Note: the PDK is modified. The flow below ran on IHP SG13G2 with a modified .lib file, in which the cells' delays, pin capacitances and power were randomly rescaled. The results are therefore not those of the original IHP SG13G2. The other PDK files (.lef, .gds, wire RC) are unchanged.

## src/rtl/baud_gen_multi.sv

```systemverilog
// Programmable baud-rate generator: divider -> oversample tick -> baud tick -> square wave.
// Divisor changes are held pending and applied only on a period boundary, sync or idle.
module baud_gen_multi #(
  parameter int               DIV_W       = 16,
  parameter int               OSR         = 16,
  parameter logic [DIV_W-1:0] DEFAULT_DIV = 16'd162
) (
  input  logic             clk,
  input  logic             rst_n,
  input  logic             en,
  input  logic [DIV_W-1:0] div_in,
  input  logic             div_ld,
  input  logic             sync,
  output logic             os_tick,
  output logic             baud_tick,
  output logic             clk_out,
  output logic [DIV_W-1:0] div_cur
);

  localparam int               OS_W    = $clog2(OSR);
  localparam logic [OS_W-1:0]  OS_LAST = OS_W'(OSR - 1);
  localparam logic [OS_W-1:0]  OS_ONE  = OS_W'(1);
  localparam logic [DIV_W-1:0] DIV_ONE = DIV_W'(1);

  logic [DIV_W-1:0] div_cnt_q, div_cnt_d;
  logic [OS_W-1:0]  os_cnt_q, os_cnt_d;
  logic             os_tick_q, os_tick_d;
  logic             baud_tick_q, baud_tick_d;
  logic             clk_out_q, clk_out_d;
  logic [DIV_W-1:0] div_cur_q, div_cur_d;
  logic [DIV_W-1:0] pend_val_q, pend_val_d;
  logic             pend_q, pend_d;

  logic terminal;
  logic boundary;

  // >= rather than == so a divisor shrunk while idle can never strand the counter above it.
  assign terminal = en && (div_cnt_q >= div_cur_q);
  assign boundary = sync || terminal;

  always_comb begin
    div_cnt_d   = div_cnt_q;
    os_cnt_d    = os_cnt_q;
    os_tick_d   = 1'b0;
    baud_tick_d = 1'b0;
    clk_out_d   = clk_out_q;

    if (sync) begin
      div_cnt_d = '0;
      os_cnt_d  = '0;
    end else if (terminal) begin
      div_cnt_d = '0;
      os_tick_d = 1'b1;
      if (os_cnt_q == OS_LAST) begin
        os_cnt_d    = '0;
        baud_tick_d = 1'b1;
        clk_out_d   = ~clk_out_q;
      end else begin
        os_cnt_d = os_cnt_q + OS_ONE;
      end
    end else if (en) begin
      div_cnt_d = div_cnt_q + DIV_ONE;
    end
  end

  // A load landing on a boundary edge bypasses the pending register so it rules the next period.
  always_comb begin
    div_cur_d  = div_cur_q;
    pend_val_d = pend_val_q;
    pend_d     = pend_q;

    if (div_ld && boundary) begin
      div_cur_d = div_in;
      pend_d    = 1'b0;
    end else if (div_ld) begin
      pend_val_d = div_in;
      pend_d     = 1'b1;
    end else if (pend_q && (boundary || !en)) begin
      div_cur_d = pend_val_q;
      pend_d    = 1'b0;
    end
  end

  always_ff @(posedge clk or negedge rst_n) begin
    if (!rst_n) begin
      div_cnt_q   <= '0;
      os_cnt_q    <= '0;
      os_tick_q   <= 1'b0;
      baud_tick_q <= 1'b0;
      clk_out_q   <= 1'b0;
      div_cur_q   <= DEFAULT_DIV;
      pend_val_q  <= '0;
      pend_q      <= 1'b0;
    end else begin
      div_cnt_q   <= div_cnt_d;
      os_cnt_q    <= os_cnt_d;
      os_tick_q   <= os_tick_d;
      baud_tick_q <= baud_tick_d;
      clk_out_q   <= clk_out_d;
      div_cur_q   <= div_cur_d;
      pend_val_q  <= pend_val_d;
      pend_q      <= pend_d;
    end
  end

  assign os_tick   = os_tick_q;
  assign baud_tick = baud_tick_q;
  assign clk_out   = clk_out_q;
  assign div_cur   = div_cur_q;

endmodule

```

## config.mk

```make
export PLATFORM = ihp-sg13g2
export DESIGN_NAME = baud_gen_multi
export DESIGN_NICKNAME = d
export VERILOG_FILES = /design/src/rtl/baud_gen_multi.sv
export SDC_FILE = /design/constraint.sdc
export NUM_CORES = 1
export LEC_CHECK = 0
export BUFFER_PORTS_ARGS = -buffer_cell sg13g2_buf_1
export CELL_PAD_IN_SITES_DETAIL_PLACEMENT = 2
export CELL_PAD_IN_SITES_GLOBAL_PLACEMENT = 2
export CORE_ASPECT_RATIO = 1.75
export CORE_MARGIN = 20
export CORE_UTILIZATION = 35
export DETAILED_ROUTE_END_ITERATION = 7
export LIB_FILES = /design/modified/sg13g2_stdcell_typ_1p20V_25C.lib
export PLACE_DENSITY_LB_ADDON = 0.1
export SLEW_MARGIN = 20
export SYNTH_ARGS = -nofsm -noshare
export SYNTH_HDL_FRONTEND = slang
export SYNTH_SLANG_ARGS = --single-unit
```

## constraint.sdc

```tcl
create_clock -name clk -period 2.1 [get_ports clk]
set_input_delay 0.42 -clock clk [delete_from_list [all_inputs] [get_ports clk]]
set_output_delay 0.42 -clock clk [all_outputs]
set_load 0.1 [all_outputs]
```

## ihp-sg13g2_excerpts/config.mk

```make
# Excerpt of ihp-sg13g2/config.mk
# The design's config.mk overrides what is set with ?=.
export DONT_USE_CELLS += \
sg13g2_lgcp_1 \
sg13g2_sighold \
sg13g2_slgcp_1 \
sg13g2_dfrbp_2
export MIN_ROUTING_LAYER    ?= Metal2
export MAX_ROUTING_LAYER    ?= Metal5
```

## ihp-sg13g2_excerpts/tech.lef

```lef
# Excerpt of ihp-sg13g2/lef/sg13g2_tech.lef
LAYER Metal2
  TYPE ROUTING ;
  DIRECTION VERTICAL ;
  PITCH 0.48 ;
  WIDTH 0.20 ;
END Metal2
LAYER Metal3
  TYPE ROUTING ;
  DIRECTION HORIZONTAL ;
  PITCH 0.42 ;
  WIDTH 0.20 ;
END Metal3
LAYER Metal4
  TYPE ROUTING ;
  DIRECTION VERTICAL ;
  PITCH 0.48 ;
  WIDTH 0.20 ;
END Metal4
LAYER Metal5
  TYPE ROUTING ;
  DIRECTION HORIZONTAL ;
  PITCH 0.42 ;
  WIDTH 0.20 ;
END Metal5
# Excerpt of ihp-sg13g2/lef/sg13g2_stdcell.lef
SITE CoreSite
  CLASS CORE ;
  SIZE 0.48 BY 3.78 ;
END CoreSite
```

## ihp-sg13g2_excerpts/setRC.tcl

```tcl
# Excerpt of ihp-sg13g2/setRC.tcl
# Resistance in kohm and capacitance in pF, per um of wire. Final timing uses extracted values instead.
set_layer_rc -layer Metal2 -resistance 2.53519E-03 -capacitance 1.69121E-04
set_layer_rc -layer Metal3 -resistance 1.54329E-03 -capacitance 1.82832E-04
set_layer_rc -layer Metal4 -resistance 6.31424E-04 -capacitance 1.66454E-04
set_layer_rc -layer Metal5 -resistance 6.84051E-04 -capacitance 8.57431E-05
set_wire_rc -signal -resistance 2.07259E-03 -capacitance 1.73072E-04
set_wire_rc -clock -resistance 2.48603E-03 -capacitance 1.44812E-04
```

## ihp-sg13g2_excerpts/modified/cells.lib

```liberty
/* Modified .lib (not the original IHP SG13G2 values) */
/* An excerpt, not the whole library; the values are the modified ones that the flow read. Cells:
   for some kinds of gate, the type with the most total area after synthesis (run 1). It also covers
   part of the worst setup path after synthesis (run 1). Delay tables are given for some arcs of
   that path, cut to the rows and columns near its slews and loads. Where several tables fit an
   arc's edges, the slowest sets its delay; tables that set no delay on this path are left out. The
   other tables are samples, cut to their first index points. Everything else is left out. */
/* /design/modified/sg13g2_stdcell_typ_1p20V_25C.lib (modified) */
library (sg13g2_stdcell_typ_1p20V_25C) {
  delay_model : table_lookup;
  capacitive_load_unit (1,pf);
  leakage_power_unit : "1pW";
  time_unit : "1ns";
  voltage_unit : "1V";
  nom_voltage : 1.2;
  power_lut_template (POWER_7x7ds1) {
    variable_1 : input_transition_time;
    variable_2 : total_output_net_capacitance;
  }
  lu_table_template (TIMING_DELAY_7x7ds1) {
    variable_1 : input_net_transition;
    variable_2 : total_output_net_capacitance;
  }
  power_lut_template (passive_POWER_7x1ds1) {
    variable_1 : input_transition_time;
  }
  cell (sg13g2_a21o_1) {
    area : 12.7008;
    pin (X) {
      direction : "output";
      function : "((A1*A2)+B1)";
      timing () {
        related_pin : "A2";
        timing_sense : positive_unate;
        timing_type : combinational;
        when : "!B1";
        cell_fall (TIMING_DELAY_7x7ds1) {
          index_1 ("0.0186, 0.0966, 0.174");
          index_2 ("0.001, 0.0234, 0.039");
          values ( \
            "0.107592, 0.176585, 0.215298", \
            "0.14103, 0.210728, 0.249374", \
            "0.164302, 0.235472, 0.274436" \
          );
        }
      }
    }
    pin (A1) {
      direction : "input";
      capacitance : 0.00250017;
    }
    pin (A2) {
      direction : "input";
      capacitance : 0.00258275;
    }
    pin (B1) {
      direction : "input";
      capacitance : 0.0024211;
    }
  }
  cell (sg13g2_a21oi_1) {
    area : 9.072;
    cell_leakage_power : 165.992;
    pin (Y) {
      direction : "output";
      function : "!((A1*A2)+B1)";
    }
    pin (A1) {
      direction : "input";
      capacitance : 0.00277281;
    }
    pin (A2) {
      direction : "input";
      capacitance : 0.00280553;
    }
    pin (B1) {
      direction : "input";
      capacitance : 0.00264803;
    }
  }
  cell (sg13g2_and4_1) {
    area : 14.5152;
    cell_leakage_power : 176.214;
    pin (X) {
      direction : "output";
      function : "(A*B*C*D)";
      timing () {
        related_pin : "A";
        timing_sense : positive_unate;
        timing_type : combinational;
        cell_rise (TIMING_DELAY_7x7ds1) {
          index_1 ("0.0966, 0.174");
          index_2 ("0.001, 0.0234, 0.039");
          values ( \
            "0.132351, 0.20922, 0.251068", \
            "0.154951, 0.232663, 0.27479" \
          );
        }
      }
    }
    pin (A) {
      direction : "input";
      capacitance : 0.0031281;
    }
    pin (B) {
      direction : "input";
      capacitance : 0.00329444;
    }
    pin (C) {
      direction : "input";
      capacitance : 0.00328837;
    }
    pin (D) {
      direction : "input";
      capacitance : 0.00329888;
    }
  }
  cell (sg13g2_buf_8) {
    area : 23.5872;
    cell_leakage_power : 831.228;
    pin (X) {
      direction : "output";
      function : "A";
      timing () {
        related_pin : "A";
        timing_sense : positive_unate;
        timing_type : combinational;
        cell_fall (TIMING_DELAY_7x7ds1) {
          index_1 ("0.0186, 0.0966");
          index_2 ("0.001, 0.1872, 0.312");
          values ( \
            "0.0586279, 0.119583, 0.152801", \
            "0.0931841, 0.155264, 0.188538" \
          );
        }
      }
    }
    pin (A) {
      direction : "input";
      capacitance : 0.0087371;
    }
  }
  cell (sg13g2_dfrbpq_1) {
    area : 48.9888;
    cell_leakage_power : 719.828;
    pin (Q) {
      direction : "output";
      function : "IQ";
      timing () {
        related_pin : "CLK";
        timing_sense : non_unate;
        timing_type : rising_edge;
        cell_rise (TIMING_DELAY_7x7ds1) {
          index_1 ("0.0186, 0.0966");
          index_2 ("0.108, 0.18, 0.3");
          values ( \
            "0.506475, 0.727562, 1.09587", \
            "0.548636, 0.769864, 1.13889" \
          );
        }
      }
    }
    pin (CLK) {
      direction : "input";
      capacitance : 0.00382216;
      internal_power () {
        rise_power (passive_POWER_7x1ds1) {
          index_1 ("0.0186, 0.0966");
          values ( \
            "0.0133666, 0.0128992" \
          );
        }
      }
    }
    pin (D) {
      direction : "input";
      capacitance : 0.00195908;
    }
    pin (RESET_B) {
      direction : "input";
      capacitance : 0.00701959;
    }
    ff (IQ,IQN) {
      clear : "RESET_B'";
      clocked_on : "CLK";
      next_state : "D";
    }
  }
  cell (sg13g2_inv_1) {
    area : 5.4432;
    cell_leakage_power : 70.5636;
    pin (Y) {
      direction : "output";
      function : "!(A)";
      timing () {
        related_pin : "A";
        timing_sense : negative_unate;
        timing_type : combinational;
        cell_rise (TIMING_DELAY_7x7ds1) {
          index_1 ("0.0186, 0.0966, 0.174");
          index_2 ("0.001, 0.0234, 0.039");
          values ( \
            "0.0146009, 0.0602768, 0.0909773", \
            "0.0282817, 0.0904391, 0.122363", \
            "0.0351161, 0.114331, 0.149978" \
          );
        }
      }
    }
    pin (A) {
      direction : "input";
      capacitance : 0.0031542;
    }
  }
  cell (sg13g2_mux2_1) {
    area : 18.144;
    cell_leakage_power : 433.557;
    pin (X) {
      direction : "output";
      function : "(!S*A0)+(S*A1)";
      timing () {
        related_pin : "A1";
        timing_sense : positive_unate;
        timing_type : combinational;
        cell_fall (TIMING_DELAY_7x7ds1) {
          index_1 ("0.0186, 0.0966, 0.174");
          index_2 ("0.001, 0.0234, 0.039");
          values ( \
            "0.105723, 0.187227, 0.228121", \
            "0.140256, 0.222836, 0.263942", \
            "0.166442, 0.251339, 0.292745" \
          );
        }
      }
      internal_power () {
        related_pin : "S";
        rise_power (POWER_7x7ds1) {
          index_1 ("0.0186, 0.0966, 0.174");
          index_2 ("0.001, 0.0234, 0.039");
          values ( \
            "0.00835063, 0.00870078, 0.00872608", \
            "0.0082666, 0.00859899, 0.00865272", \
            "0.00823789, 0.00850515, 0.00856182" \
          );
        }
      }
    }
    pin (A0) {
      direction : "input";
      capacitance : 0.00258591;
    }
    pin (A1) {
      direction : "input";
      capacitance : 0.00268269;
    }
    pin (S) {
      direction : "input";
      capacitance : 0.00469679;
    }
  }
  cell (sg13g2_nand2_1) {
    area : 7.2576;
    cell_leakage_power : 87.7452;
    pin (Y) {
      direction : "output";
      function : "!(A*B)";
      timing () {
        related_pin : "A";
        timing_sense : negative_unate;
        timing_type : combinational;
        cell_rise (TIMING_DELAY_7x7ds1) {
          index_1 ("0.0186, 0.0966, 0.174");
          index_2 ("0.001, 0.0234");
          values ( \
            "0.0159026, 0.0608022", \
            "0.0305939, 0.0906591", \
            "0.0379255, 0.114316" \
          );
        }
      }
    }
    pin (A) {
      direction : "input";
      capacitance : 0.00383829;
    }
    pin (B) {
      direction : "input";
      capacitance : 0.0039609;
    }
  }
  cell (sg13g2_nor2_1) {
    area : 7.2576;
    cell_leakage_power : 147.604;
    pin (Y) {
      direction : "output";
      function : "!(A+B)";
    }
    pin (A) {
      direction : "input";
      capacitance : 0.00367922;
    }
    pin (B) {
      direction : "input";
      capacitance : 0.00353206;
    }
  }
  cell (sg13g2_nor2b_1) {
    area : 9.072;
    pin (Y) {
      direction : "output";
      function : "!(A+!B_N)";
      timing () {
        related_pin : "B_N";
        timing_sense : positive_unate;
        timing_type : combinational;
        cell_fall (TIMING_DELAY_7x7ds1) {
          index_1 ("0.0186, 0.0966");
          index_2 ("0.001, 0.0234, 0.039");
          values ( \
            "0.0642323, 0.123082, 0.161227", \
            "0.100633, 0.16077, 0.199" \
          );
        }
      }
    }
    pin (A) {
      direction : "input";
      capacitance : 0.00353741;
    }
    pin (B_N) {
      direction : "input";
      capacitance : 0.00274178;
    }
  }
  cell (sg13g2_o21ai_1) {
    area : 9.072;
    cell_leakage_power : 145.636;
    pin (Y) {
      direction : "output";
      function : "!((A1+A2)*B1)";
      timing () {
        related_pin : "A1";
        timing_sense : negative_unate;
        timing_type : combinational;
        cell_rise (TIMING_DELAY_7x7ds1) {
          index_1 ("0.0186, 0.0966");
          index_2 ("0.001, 0.0234");
          values ( \
            "0.0634994, 0.212446", \
            "0.0905809, 0.24323" \
          );
        }
      }
    }
    pin (A1) {
      direction : "input";
      capacitance : 0.00431558;
    }
    pin (A2) {
      direction : "input";
      capacitance : 0.00427597;
    }
    pin (B1) {
      direction : "input";
      capacitance : 0.00410833;
    }
  }
  cell (sg13g2_or4_1) {
    area : 14.5152;
    cell_leakage_power : 209.744;
    pin (X) {
      direction : "output";
      function : "(A+B+C+D)";
      timing () {
        related_pin : "A";
        timing_sense : positive_unate;
        timing_type : combinational;
        cell_rise (TIMING_DELAY_7x7ds1) {
          index_1 ("0.0186, 0.0966");
          index_2 ("0.001, 0.0234, 0.039");
          values ( \
            "0.051338, 0.104265, 0.137846", \
            "0.0840788, 0.13689, 0.170482" \
          );
        }
      }
    }
    pin (A) {
      direction : "input";
      capacitance : 0.00333833;
    }
    pin (B) {
      direction : "input";
      capacitance : 0.00322132;
    }
    pin (C) {
      direction : "input";
      capacitance : 0.00317906;
    }
    pin (D) {
      direction : "input";
      capacitance : 0.00307315;
    }
  }
  cell (sg13g2_xnor2_1) {
    area : 14.5152;
    cell_leakage_power : 239.563;
    pin (Y) {
      direction : "output";
      function : "!(A^B)";
      internal_power () {
        related_pin : "B";
        rise_power (POWER_7x7ds1) {
          index_1 ("0.0186, 0.0966");
          index_2 ("0.001, 0.0234");
          values ( \
            "0.0114547, 0.0114071", \
            "0.0109692, 0.0111962" \
          );
        }
      }
    }
    pin (A) {
      direction : "input";
      capacitance : 0.00685858;
    }
    pin (B) {
      direction : "input";
      capacitance : 0.00620774;
    }
  }
  cell (sg13g2_xor2_1) {
    area : 14.5152;
    pin (X) {
      direction : "output";
      function : "(A^B)";
      timing () {
        related_pin : "A";
        timing_sense : non_unate;
        timing_type : combinational;
        cell_fall (TIMING_DELAY_7x7ds1) {
          index_1 ("0.3294, 0.6408, 1.263");
          index_2 ("0.001, 0.0234, 0.039");
          values ( \
            "0.141371, 0.311785, 0.400937", \
            "0.18407, 0.411285, 0.520258", \
            "0.239898, 0.558565, 0.700045" \
          );
        }
      }
    }
    pin (A) {
      direction : "input";
      capacitance : 0.00700923;
    }
    pin (B) {
      direction : "input";
      capacitance : 0.00626544;
    }
  }
}
```

(results with the modified .lib)
After elaboration in Yosys (flattened, before gate mapping)
Index checks and enable logic that the tools add are counted.
Widths: inputs -> output; s select.
{ "op_classes": {"magnitude_cmp": 1, "n_shift": 0, "n_mul": 0, "muxes": 17, "div": 0, "add_sub_neg": 2, "reduce_logical": 13, "n_bitwise": 3, "eq_ne": 2} }
{ "op_table": {"columns": ["op", "count"], "rows": [
  ["$mux 16", 6],
  ["$add 16x1->16 const B", 1],
  ["$ge 16x16->1", 1],
  ["$mux 4", 3],
  ["$mux 1", 8],
  ["$reduce_bool 3->1", 2],
  ["$add 4x1->4 const B", 1],
  ["$eq 4x4->1 const B", 1],
  ["$reduce_and 2->1", 2],
  ["$reduce_bool 2->1", 2],
  ["$logic_and 1x1->1", 3],
  ["$not 1->1", 3],
  ["$reduce_and 3->1", 1],
  ["$logic_or 1x1->1", 2],
  ["$ne 2x1->1 const B", 1],
  ["$logic_not 1->1", 1]
]} }
{ "totals": {"wordCells": 46, "inputBits": 21, "regBits": 56, "latchBits": 0, "out_inout_bits": 19, "mem_bits_ro": 0, "mem_count": 0, "mem_bits_rw": 0} }

Logic depth before layout (Yosys ltp)
Gate-level depths: netlist (run 1).
{ "logic_depth": {"ltp_word": 8, "mapped_depth": 10, "depth_no_buf": 8} }

Worst setup path before layout (run 1)
Ideal clock, no wire load.
{ "synth_path": {"path_kind": "register -> register", "startpoint": "register div_cur_q[11] (netlist: div_cur[11])", "endpoint": "register div_cur_q[8] (netlist: div_cur[8])", "path_buffers": 2, "setup_ps": 143, "period_less_slack_ps": 1946, "path_stages_with_launch": 11, "path_slack_ps": 154, "required_time_ps": 1957, "arrival_ps": 1803, "cell_sequence": "dfrbpq_1 xor2_1 nor4_2 and4_1 a21oi_2 nor2b_1 a21o_1 buf_8 buf_16 mux2_1 mux2_1"} }
{ "synth_between": {"elab_chain_len": 7, "word_cells_on_any_way": 10, "classes_between": "1 x order compare; 1 x eq/ne; 1 x mux; 7 x reduce/logical"} }
{ "synth_rtl": {"columns": ["element", "line_no", "rtl"], "rows": [
  ["start: declaration", "30", "logic [DIV_W-1:0] div_cur_q, div_cur_d;"],
  ["start signal: assignment", "100", "div_cur_q <= div_cur_d;"],
  ["$ge 16x16->1 *", "38", "assign terminal = en && (div_cnt_q >= div_cur_q);"],
  ["$logic_and 1x1->1 *", "38", null],
  ["$logic_or 1x1->1 *", "39", "assign boundary = sync || terminal;"],
  ["$logic_or 1x1->1", "78", "end else if (pend_q && (boundary || !en)) begin"],
  ["$logic_and 1x1->1", "78", null],
  ["$reduce_bool 2->1 (no source line)", null, null],
  ["$reduce_and 2->1 (no source line)", null, null]
]} }
Mark *: on every way between the ends. The rest lies on a longest branch, timed or not.
A chain may end at the register's enable or synchronous reset.

Worst setup path after layout (run 1)
{ "layout_path": {"startpoint": "register div_cnt_q[11]", "endpoint": "register div_cur_q[2] (netlist: div_cur[2])"} }
{ "layout_between": {"elab_chain_len": 7, "word_cells_on_any_way": 10, "classes_between": "1 x order compare; 1 x eq/ne; 1 x mux; 7 x reduce/logical"} }
{ "layout_rtl": {"columns": ["element", "line_no", "rtl"], "rows": [
  ["start: declaration", "25", "logic [DIV_W-1:0] div_cnt_q, div_cnt_d;"],
  ["start signal: assignment", "95", "div_cnt_q <= div_cnt_d;"],
  ["$ge 16x16->1 *", "38", null],
  ["$logic_and 1x1->1 *", "38", null],
  ["$logic_or 1x1->1 *", "39", null],
  ["$logic_or 1x1->1", "78", null],
  ["$logic_and 1x1->1", "78", null],
  ["$reduce_bool 2->1 (no source line)", null, null],
  ["$reduce_and 2->1 (no source line)", null, null]
]} }
Marks and branches as above.

The excerpt's cells in the synthesized netlist (run 1)
{ "synth_cells_by_type": {"columns": ["cell", "count", "total_area_um2"], "rows": [
  ["dfrbpq_1", 56, 2743.4],
  ["mux2_1", 49, 889.1],
  ["xnor2_1", 12, 174.2],
  ["nor2_1", 23, 166.9],
  ["inv_1", 25, 136.1],
  ["xor2_1", 9, 130.6],
  ["nand2_1", 15, 108.9],
  ["a21oi_1", 10, 90.7],
  ["o21ai_1", 10, 90.7],
  ["nor2b_1", 7, 63.5],
  ["buf_8", 2, 47.2],
  ["and4_1", 2, 29.0],
  ["or4_1", 1, 14.5],
  ["a21o_1", 1, 12.7],
  ["other types (17)", 40, 473.5],
  ["total", 262, 5171.0]
]} }

Slew, load and delay along the worst setup path after synthesis (run 1)
Ideal clock, no wire load.
{ "synth_launch": {"path_kind": "register -> register", "launch_clk_at_ns": 0.0000} }
{ "synth_path_arcs": {"columns": ["cell", "arc", "edge_in_out", "input_slew_ns", "fanout", "load_pF", "arc_delay_ns", "out_arrival_ns"], "rows": [
  ["dfrbpq_1", "CLK->Q", "rise->rise", 0.0000, 4, 0.1139, 0.5147, 0.5147],
  ["xor2_1", "A->X", "rise->fall", 0.5174, 1, 0.0070, 0.2224, 0.7371],
  ["nor4_2", "A->Y", "fall->rise", 0.1449, 2, 0.0070, 0.1999, 0.9370],
  ["and4_1", "A->X", "rise->rise", 0.1421, 3, 0.0133, 0.1881, 1.1251],
  ["a21oi_2", "A1->Y", "rise->fall", 0.0732, 1, 0.0027, 0.0636, 1.1887],
  ["nor2b_1", "B_N->Y", "fall->fall", 0.0437, 1, 0.0025, 0.0800, 1.2687],
  ["a21o_1", "A2->X", "fall->fall", 0.0252, 1, 0.0086, 0.1338, 1.4025],
  ["buf_8", "A->X", "fall->fall", 0.0468, 7, 0.0450, 0.0856, 1.4881],
  ["buf_16", "A->X", "fall->fall", 0.0308, 10, 0.0465, 0.0716, 1.5598],
  ["mux2_1", "S->X", "fall->fall", 0.0233, 1, 0.0026, 0.1252, 1.6850],
  ["mux2_1", "A1->X", "fall->fall", 0.0376, 1, 0.0020, 0.1177, 1.8027]
]} }
{ "synth_capture": {"arrival_ns": 1.8027, "required_time_ns": 1.9567, "path_slack_ns": 0.1540} }

(results with the modified .lib)
==> results of run 1 <==
-- worst min-delay path by stage --
stage | end | depth (start not counted)
CTS | clk_out | 1
detailed placement | clk_out | 1
finish | clk_out | 1
global route | clk_out | 1
global placement | clk_out | 1
floorplan | baud_tick | 2
-- power by group through the flow --
stage                     clock (mW)  combinational, mW  sequential [mW]
after CTS                      0.685              0.594             2.01
final                          0.669              0.582             2.00
after global placement             0              0.588             2.02
after global routing           0.722              0.619             2.02
after floorplan                    0              0.257             2.23
after detailed placement           0              0.592             2.02
-- layout by cell type (no fill, tap or decap), types with 2 or more instances in the layout --
| cell | instances |
|---|---|
| buf_1 | 59 |
| nor3_1 | 2 |
| dfrbpq_1 | 56 |
| nand2_1 | 15 |
| xor2_1 | 9 |
| nor2_1 | 23 |
| and2_1 | 3 |
| and4_1 | 2 |
| inv_1 | 25 |
| a221oi_1 | 3 |
| nor4_2 | 2 |
| xnor2_1 | 12 |
| buf_2 | 4 |
| a22oi_1 | 2 |
| o21ai_1 | 10 |
| mux2_1 | 49 |
| nand3b_1 | 2 |
| nor2b_1 | 7 |
| a21oi_1 | 10 |
| buf_8 | 10 |
| nand3_1 | 8 |
| nand4_1 | 3 |
| nand2b_1 | 4 |
-- through the flow --
stage / util (%) / hold slack (ns) / total power [mW]
after floorplan: - / 0.3083 / 2.482
after global placement: 38.77 / 0.3146 / 2.608
after detailed placement: 38.77 / 0.3196 / 2.616
after CTS: 40.26 / 0.3300 / 3.286
after global routing: 40.26 / 0.3403 / 3.359
final: 40.26 / 0.3227 / 3.254
-- metal layers --
metal / part of all wire (%) / up-vias / GRT usage [%] / routed length, um
Metal3: 39 / 4 / 7.344 / 3705
Metal1: - / 1067 / - / -
Metal2: 61 / 865 / 14.58 / 5745
Metal5: 0 / - / 0 / 0
Metal4: 0.15 / 0 / 0 / 14
-- kinds of logic (layout without fill, tap and decap cells) --
group	count (synthesis)	in the layout	share of synthesized area (%)
XOR/XNOR	21	21	5.895
buffers and inverters	34	98	5.544
AO/OA/AOI/OAI	27	27	5.297
flip-flops	56	56	53.05
AND/OR/NAND/NOR	75	75	13.02
multiplexers	49	49	17.19
-- cell type report --
class                      instances  area share (%)
inverter                          25           2.379
multi-input combinational        172           37.42
sequential                        56           47.95
timing repair buffer              64           8.532
clock buffer                       9           3.711
-- cell usage after synthesis --
| cell | count |
|---|---|
| dfrbpq_1 | 56 |
| mux2_1 | 49 |
| inv_1 | 25 |
| nor2_1 | 23 |
| nand2_1 | 15 |
| xnor2_1 | 12 |
| a21oi_1 | 10 |
| o21ai_1 | 10 |
| xor2_1 | 9 |
| nand3_1 | 8 |
| nor2b_1 | 7 |
| buf_2 | 4 |
| nand2b_1 | 4 |
| a221oi_1 | 3 |
| and2_1 | 3 |
| nand4_1 | 3 |
| a22oi_1 | 2 |
| and4_1 | 2 |
| buf_8 | 2 |
| nand3b_1 | 2 |
| nor3_1 | 2 |
| nor4_2 | 2 |
| a21o_1 | 1 |
| a21oi_2 | 1 |
| and3_1 | 1 |
| buf_1 | 1 |
| buf_16 | 1 |
| buf_4 | 1 |
| or2_1 | 1 |
| or3_1 | 1 |
| or4_1 | 1 |
-- state kept, by name, indices dropped and copies added, names as in the netlist --
name and cells:
div_cnt_q 16, div_cur 16, pend_val_q 16, os_cnt_q 4, baud_tick 1, clk_out 1
os_tick 1, pend_q 1
==> impl_results.md, run 1 <==
- Outcome: finished, final reports clean
- Worst Reg-to-Reg Cells: 9
- Ys Warns: 1
- Worst path slowest cell: a22oi_1
- Detail Route Antenna Nets: 0
- Inserted Diodes: 0
- CP cell instances: xor2_1, nor4_2, and4_1, nand3b_1, nand2_1, o21ai_1, a22oi_1, buf_1, mux2_1
- Crit path max-delay family: simple AND/OR/NAND/NOR gates
- Routed WL: about 9500 um
- Clock power frac: between 20% and 30%
- Mean Syn Cell Area: 19.74 sq um
- Post-cts resize count: 0
- P&R area growth vs syn: 10.63%
- Setup WS pre-CTS: 0.2163 ns
- Nets: 349
- Reg power frac: between 60% and 70%
- Drt wl/cell: 29.03 um
- Synth area leaders: dfrbpq_1, mux2_1, xnor2_1
- DP Area: around 0.0055 sq mm
- Gate Count Post-Synth: 262
- Tap Cells: 0
- Final worst slack: 0.2302 ns
- Worst-path clk slew: approximately 0.03 ns
- GR Overflow Total: 0
- Detailed Route Iter0 Violations: 45
- P_sw: 0.7758 mW
- GPL Wtd Cong: 0.4917
- Combinational Power Share: about 18%
- FP Rows: 41
- Vias in the first global route: 2211
- Clock Latency Late Sink: ~0.17 ns
- Area leader, netlist: dfrbpq_1
- Critical path fanouts, max: 5
- Number of distinct library cells after synthesis: 31
- Cell total after placement: 317
- Slew @ Worst Pin: 0.4067 ns
- Final critical-path share of the clock period: around nine tenths
- Worst Path Buf+Inv: 1
- Detailed Place HPWL: 7602 um
- Total Die Area: 0.02648 sq mm
- Setup Skew: ~0.0033 ns
- Hold Path Class: reg2reg
- CP Capture Point: div_cur[2]
- Synthesized flop and latch total: 56
- Max-cap violations: 0
- Die Wd: 131.9 um
- Vias: 1936
- TritonCTS buffer count: 9
- Reg2Reg Capture Point: div_cur[2]
- LEAKAGE: 985.4 nW
- Die height: 200.8 um
- Syn_nets: around 280
- Core footprint: approximately 0.014 sq mm
- Worst path depth: 9
- Fmax: 534.8 MHz
- First-pass GRT wire length: 14790 um
- Synth Cell Area: 0.005171 sq mm
- Crit path kind: reg2reg
- Final Hold Viols: 0
- Pre-antenna DRT Iters: 4
- Area of the multi-input gates: 0.002141 sq mm
- Reg2reg start: div_cnt_q[11]
- WP data arrival: 1.91 ns
- Req. time, crit path: roughly 2.1 ns
- Via density per instance: 5.939
- Maximum clock path buffer count: 2
- Post-route cell area: 0.005721 sq mm
- Setup TNS: 0 ns
- Relative slew slack: between 80% and 90%
- # port buffers: 39
- Finished Layout Cells: 326
- Crit-path max cell delay: 0.28 ns
- Yosys top cell area share: 53.05%
- Largest net degree at the start of global routing: 9
- Worst Hold Launch: clk_out
- Clock Tree Root: buf_8
- P_int: 2.477 mW
- Sequential cell area: between 0.002 and 0.003 sq mm
- CP Launch Type: register
- RSZ-0062 raised after global routing: no
- H-tree depth: 3
- Tot GR Track Use: under 10%
- DRC viols: 0
- Slew Viols, Final: 0
- Setup violators final: 0
- Initial Util: 36.39%
- Setup bufs post-CTS: 0
- Worst VDD drop: 0.005322 V
- # hold bufs at CTS: 0
- Crit. End Element: register
- R2r setup slk: 0.23 ns
- Layout cell share with drive strength beyond 1: 5.215%
- Post-route minimum period: approximately 1.9 ns
- Critical path startpoint: div_cnt_q[11]
- Clk sinks: 56
- Max-fanout violation count: 0
- Antenna violations before repair: 0
- Fillers: between 900 and 1k
- CTS tree: built
- Switching Share: 23.84%
- Pwr dens: 568.8 mW/mm^2
- Seq/Total Area, Yosys: 53.05%
- # IOs: 40
Power figures use the tool's default switching activity.
==> run 2, diff against run 1 <==
- CORE_UTILIZATION: 35 -> 40
(results with the modified .lib)
==> run 2 against run 1 <==
  * Critical path depth did not move
  * First-iteration DRC count rose by 76%
  * Via count down 0.67%
  * Critical path type unchanged
  * Critical endpoint is now div_cur[11]
  * Largest cell class unchanged
==> impl_results.md, run 2 (synthesis results as in run 1) <==
- Max-cap violations: 0 (unchanged)
- Setup bufs post-CTS: 0 (unchanged)
- Setup violators final: 0 (unchanged)
- Pwr dens: 569.5 mW/mm^2 (+0.13%)
- # port buffers: 39 (unchanged)
- GRT Max-Usage Layer: Metal2
- Nets: 347 (-0.57%)
- Core footprint: 0.01260 sq mm (-11%)
- Max-fanout violation count: 0 (unchanged)
- CP Launch Type: register
- Total Die Area: 0.02398 sq mm (-9.4%)
- Most common cell after layout, fill and taps aside: buf_1
- Setup Skew: 0.002960 ns (-0.0003648 ns)
- Crit path kind: reg2reg
- Inserted Diodes: 0 (unchanged)
- Clock Latency Late Sink: 0.17 ns (about the same)
- Post-route minimum period: 1.868 ns (-0.001723 ns)
- Slew @ Worst Pin: 0.3946 ns (-0.01211 ns)
- Final Hold Viols: 0 (unchanged)
- Outcome: finished, final reports clean
- Largest net degree at the start of global routing: 9 (unchanged)
- Die height: 190.4 um (-5.2%)
- Total Power: 3.240 mW (-0.44%)
- Maximum clock path buffer count: 2 (unchanged)
- Min Hold Slack: 0.3316 ns (+0.008852 ns)
- Vias: 1923 (-0.67%)
- Drt wl/cell: 28.77 um (-0.91%)
- # hold bufs at CTS: 0 (unchanged)
- Crit. End Element: register
- P&R area growth vs syn: 10.00%
- RSZ-0062 raised after global routing: no
- Initial Util: 41.05% (+4.7 points)
- Final critical-path share of the clock period: 88.95% (about the same)
- Relative slew slack: 84.26% (+0.48 points)
- First-pass GRT wire length: 14880 um (+0.59%)
- Critical path fanouts, max: 6 (+1)
- Clk sinks: 56 (unchanged)
- Layout cell share with drive strength beyond 1: 4.630% (-0.59 points)
- Routing usage on Metal3: 7.567% (+0.22 points)
- Slew Viols, Final: 0 (unchanged)
- FP Rows: 39 (-4.9%)
- GPL Wtd Cong: 0.4929 (+0.24%)
- Routed WL: 9320 um (-1.5%)
- LEAKAGE: 801.2 nW (-19%)
- Worst VDD drop: 0.004802 V (-9.8%)
- Worst-path clk slew: 0.03 ns (about the same)
- # IOs: 40 (unchanged)
- Via density per instance: 5.935 (about the same)
- Tot GR Track Use: 5.737% (+0.51 points)
- Setup TNS: 0 ns (unchanged)
- Vias in the first global route: 2173 (-1.7%)
- Post-cts resize count: 0 (unchanged)
- Clock Tree Root: buf_8
- Pre-antenna DRT Iters: 4 (unchanged)
- Detail Route Antenna Nets: 0 (unchanged)
- Fmax: 535.3 MHz (about the same)
- Commonest cells after routing, fill and taps aside: buf_1, dfrbpq_1, mux2_1
- GR Overflow Total: 0 (unchanged)
- CTS tree: built
- Req. time, crit path: 2.14 ns (about the same)
- DRC viols: 0 (unchanged)
- H-tree depth: 3 (unchanged)
- Detailed Place HPWL: 7541 um (-0.80%)
- WP data arrival: 1.90 ns (about the same)
- TritonCTS buffer count: 9 (unchanged)
- Metal4 GRT Util: 0% (unchanged)
- Detailed Route Iter0 Violations: 79 (+76%)
- Tap Cells: 0 (unchanged)
- Antenna violations before repair: 0 (unchanged)
- Die Wd: 126.0 um (-4.5%)
- Hold Path Class: reg2reg
- GR Util Metal2: 16.48% (+1.9 points)
## run 2: worst max-delay path: stages, from the launching register on
cell and delay [ns]:
dfrbpq_1 0.24, xor2_1 0.16, nor4_2 0.21, and4_1 0.20, nand3b_1 0.10, nand2_1 0.04, o21ai_1 0.09, a22oi_1 0.26
buf_1 0.22, mux2_1 0.21
## run 2: through the flow
step	instance area (sq um)	utilization, %	setup WS, ns	cells
6_report	5688	45.16	0.2320	324
5_1_grt	5688	45.16	0.07372	324
4_1_cts	5688	45.16	0.2000	324
3_5_place_dp	5476	43.47	0.2309	315
3_3_place_gp	5476	43.47	0.2343	315
2_1_floorplan	5171	-	0.1540	262
## run 2: area by class of cell
type	count	area [sq um]
Timing Repair Buffer	62	455.4
Fill cell	811	6907
Sequential cell	56	2743
Multi-Input combinational cell	172	2141
Inverter	25	136.1
Clock buffer	9	212.3
## run 2: layer usage
metal   wire length, um  up-vias
Metal2             5747      862
Metal1                -     1051
Metal3             3520       10
Metal4               52        0
Metal5                0        -
## run 2: path summary, 6_finish.rpt
kind                        startpoint  depth (start not counted)            end  slack (ns)
min in group asynchronous        rst_n                          1     div_cur[4]        0.63
min reg2reg                    clk_out                          1        clk_out        0.33
min                            clk_out                          1        clk_out        0.33
max                        div_cur[11]                          9    div_cur[11]        0.23
max reg2reg                div_cur[11]                          9    div_cur[11]        0.23
max in group asynchronous        rst_n                          3  pend_val_q[8]        1.03
## run 2: report_power, final
part	total, mW	internal [mW]	switching, mW
Clock	0.655	0.367	0.287
Combinational	0.579	0.174	0.405
Sequential	2.01	1.93	0.0731
Total	3.24	2.47	0.765
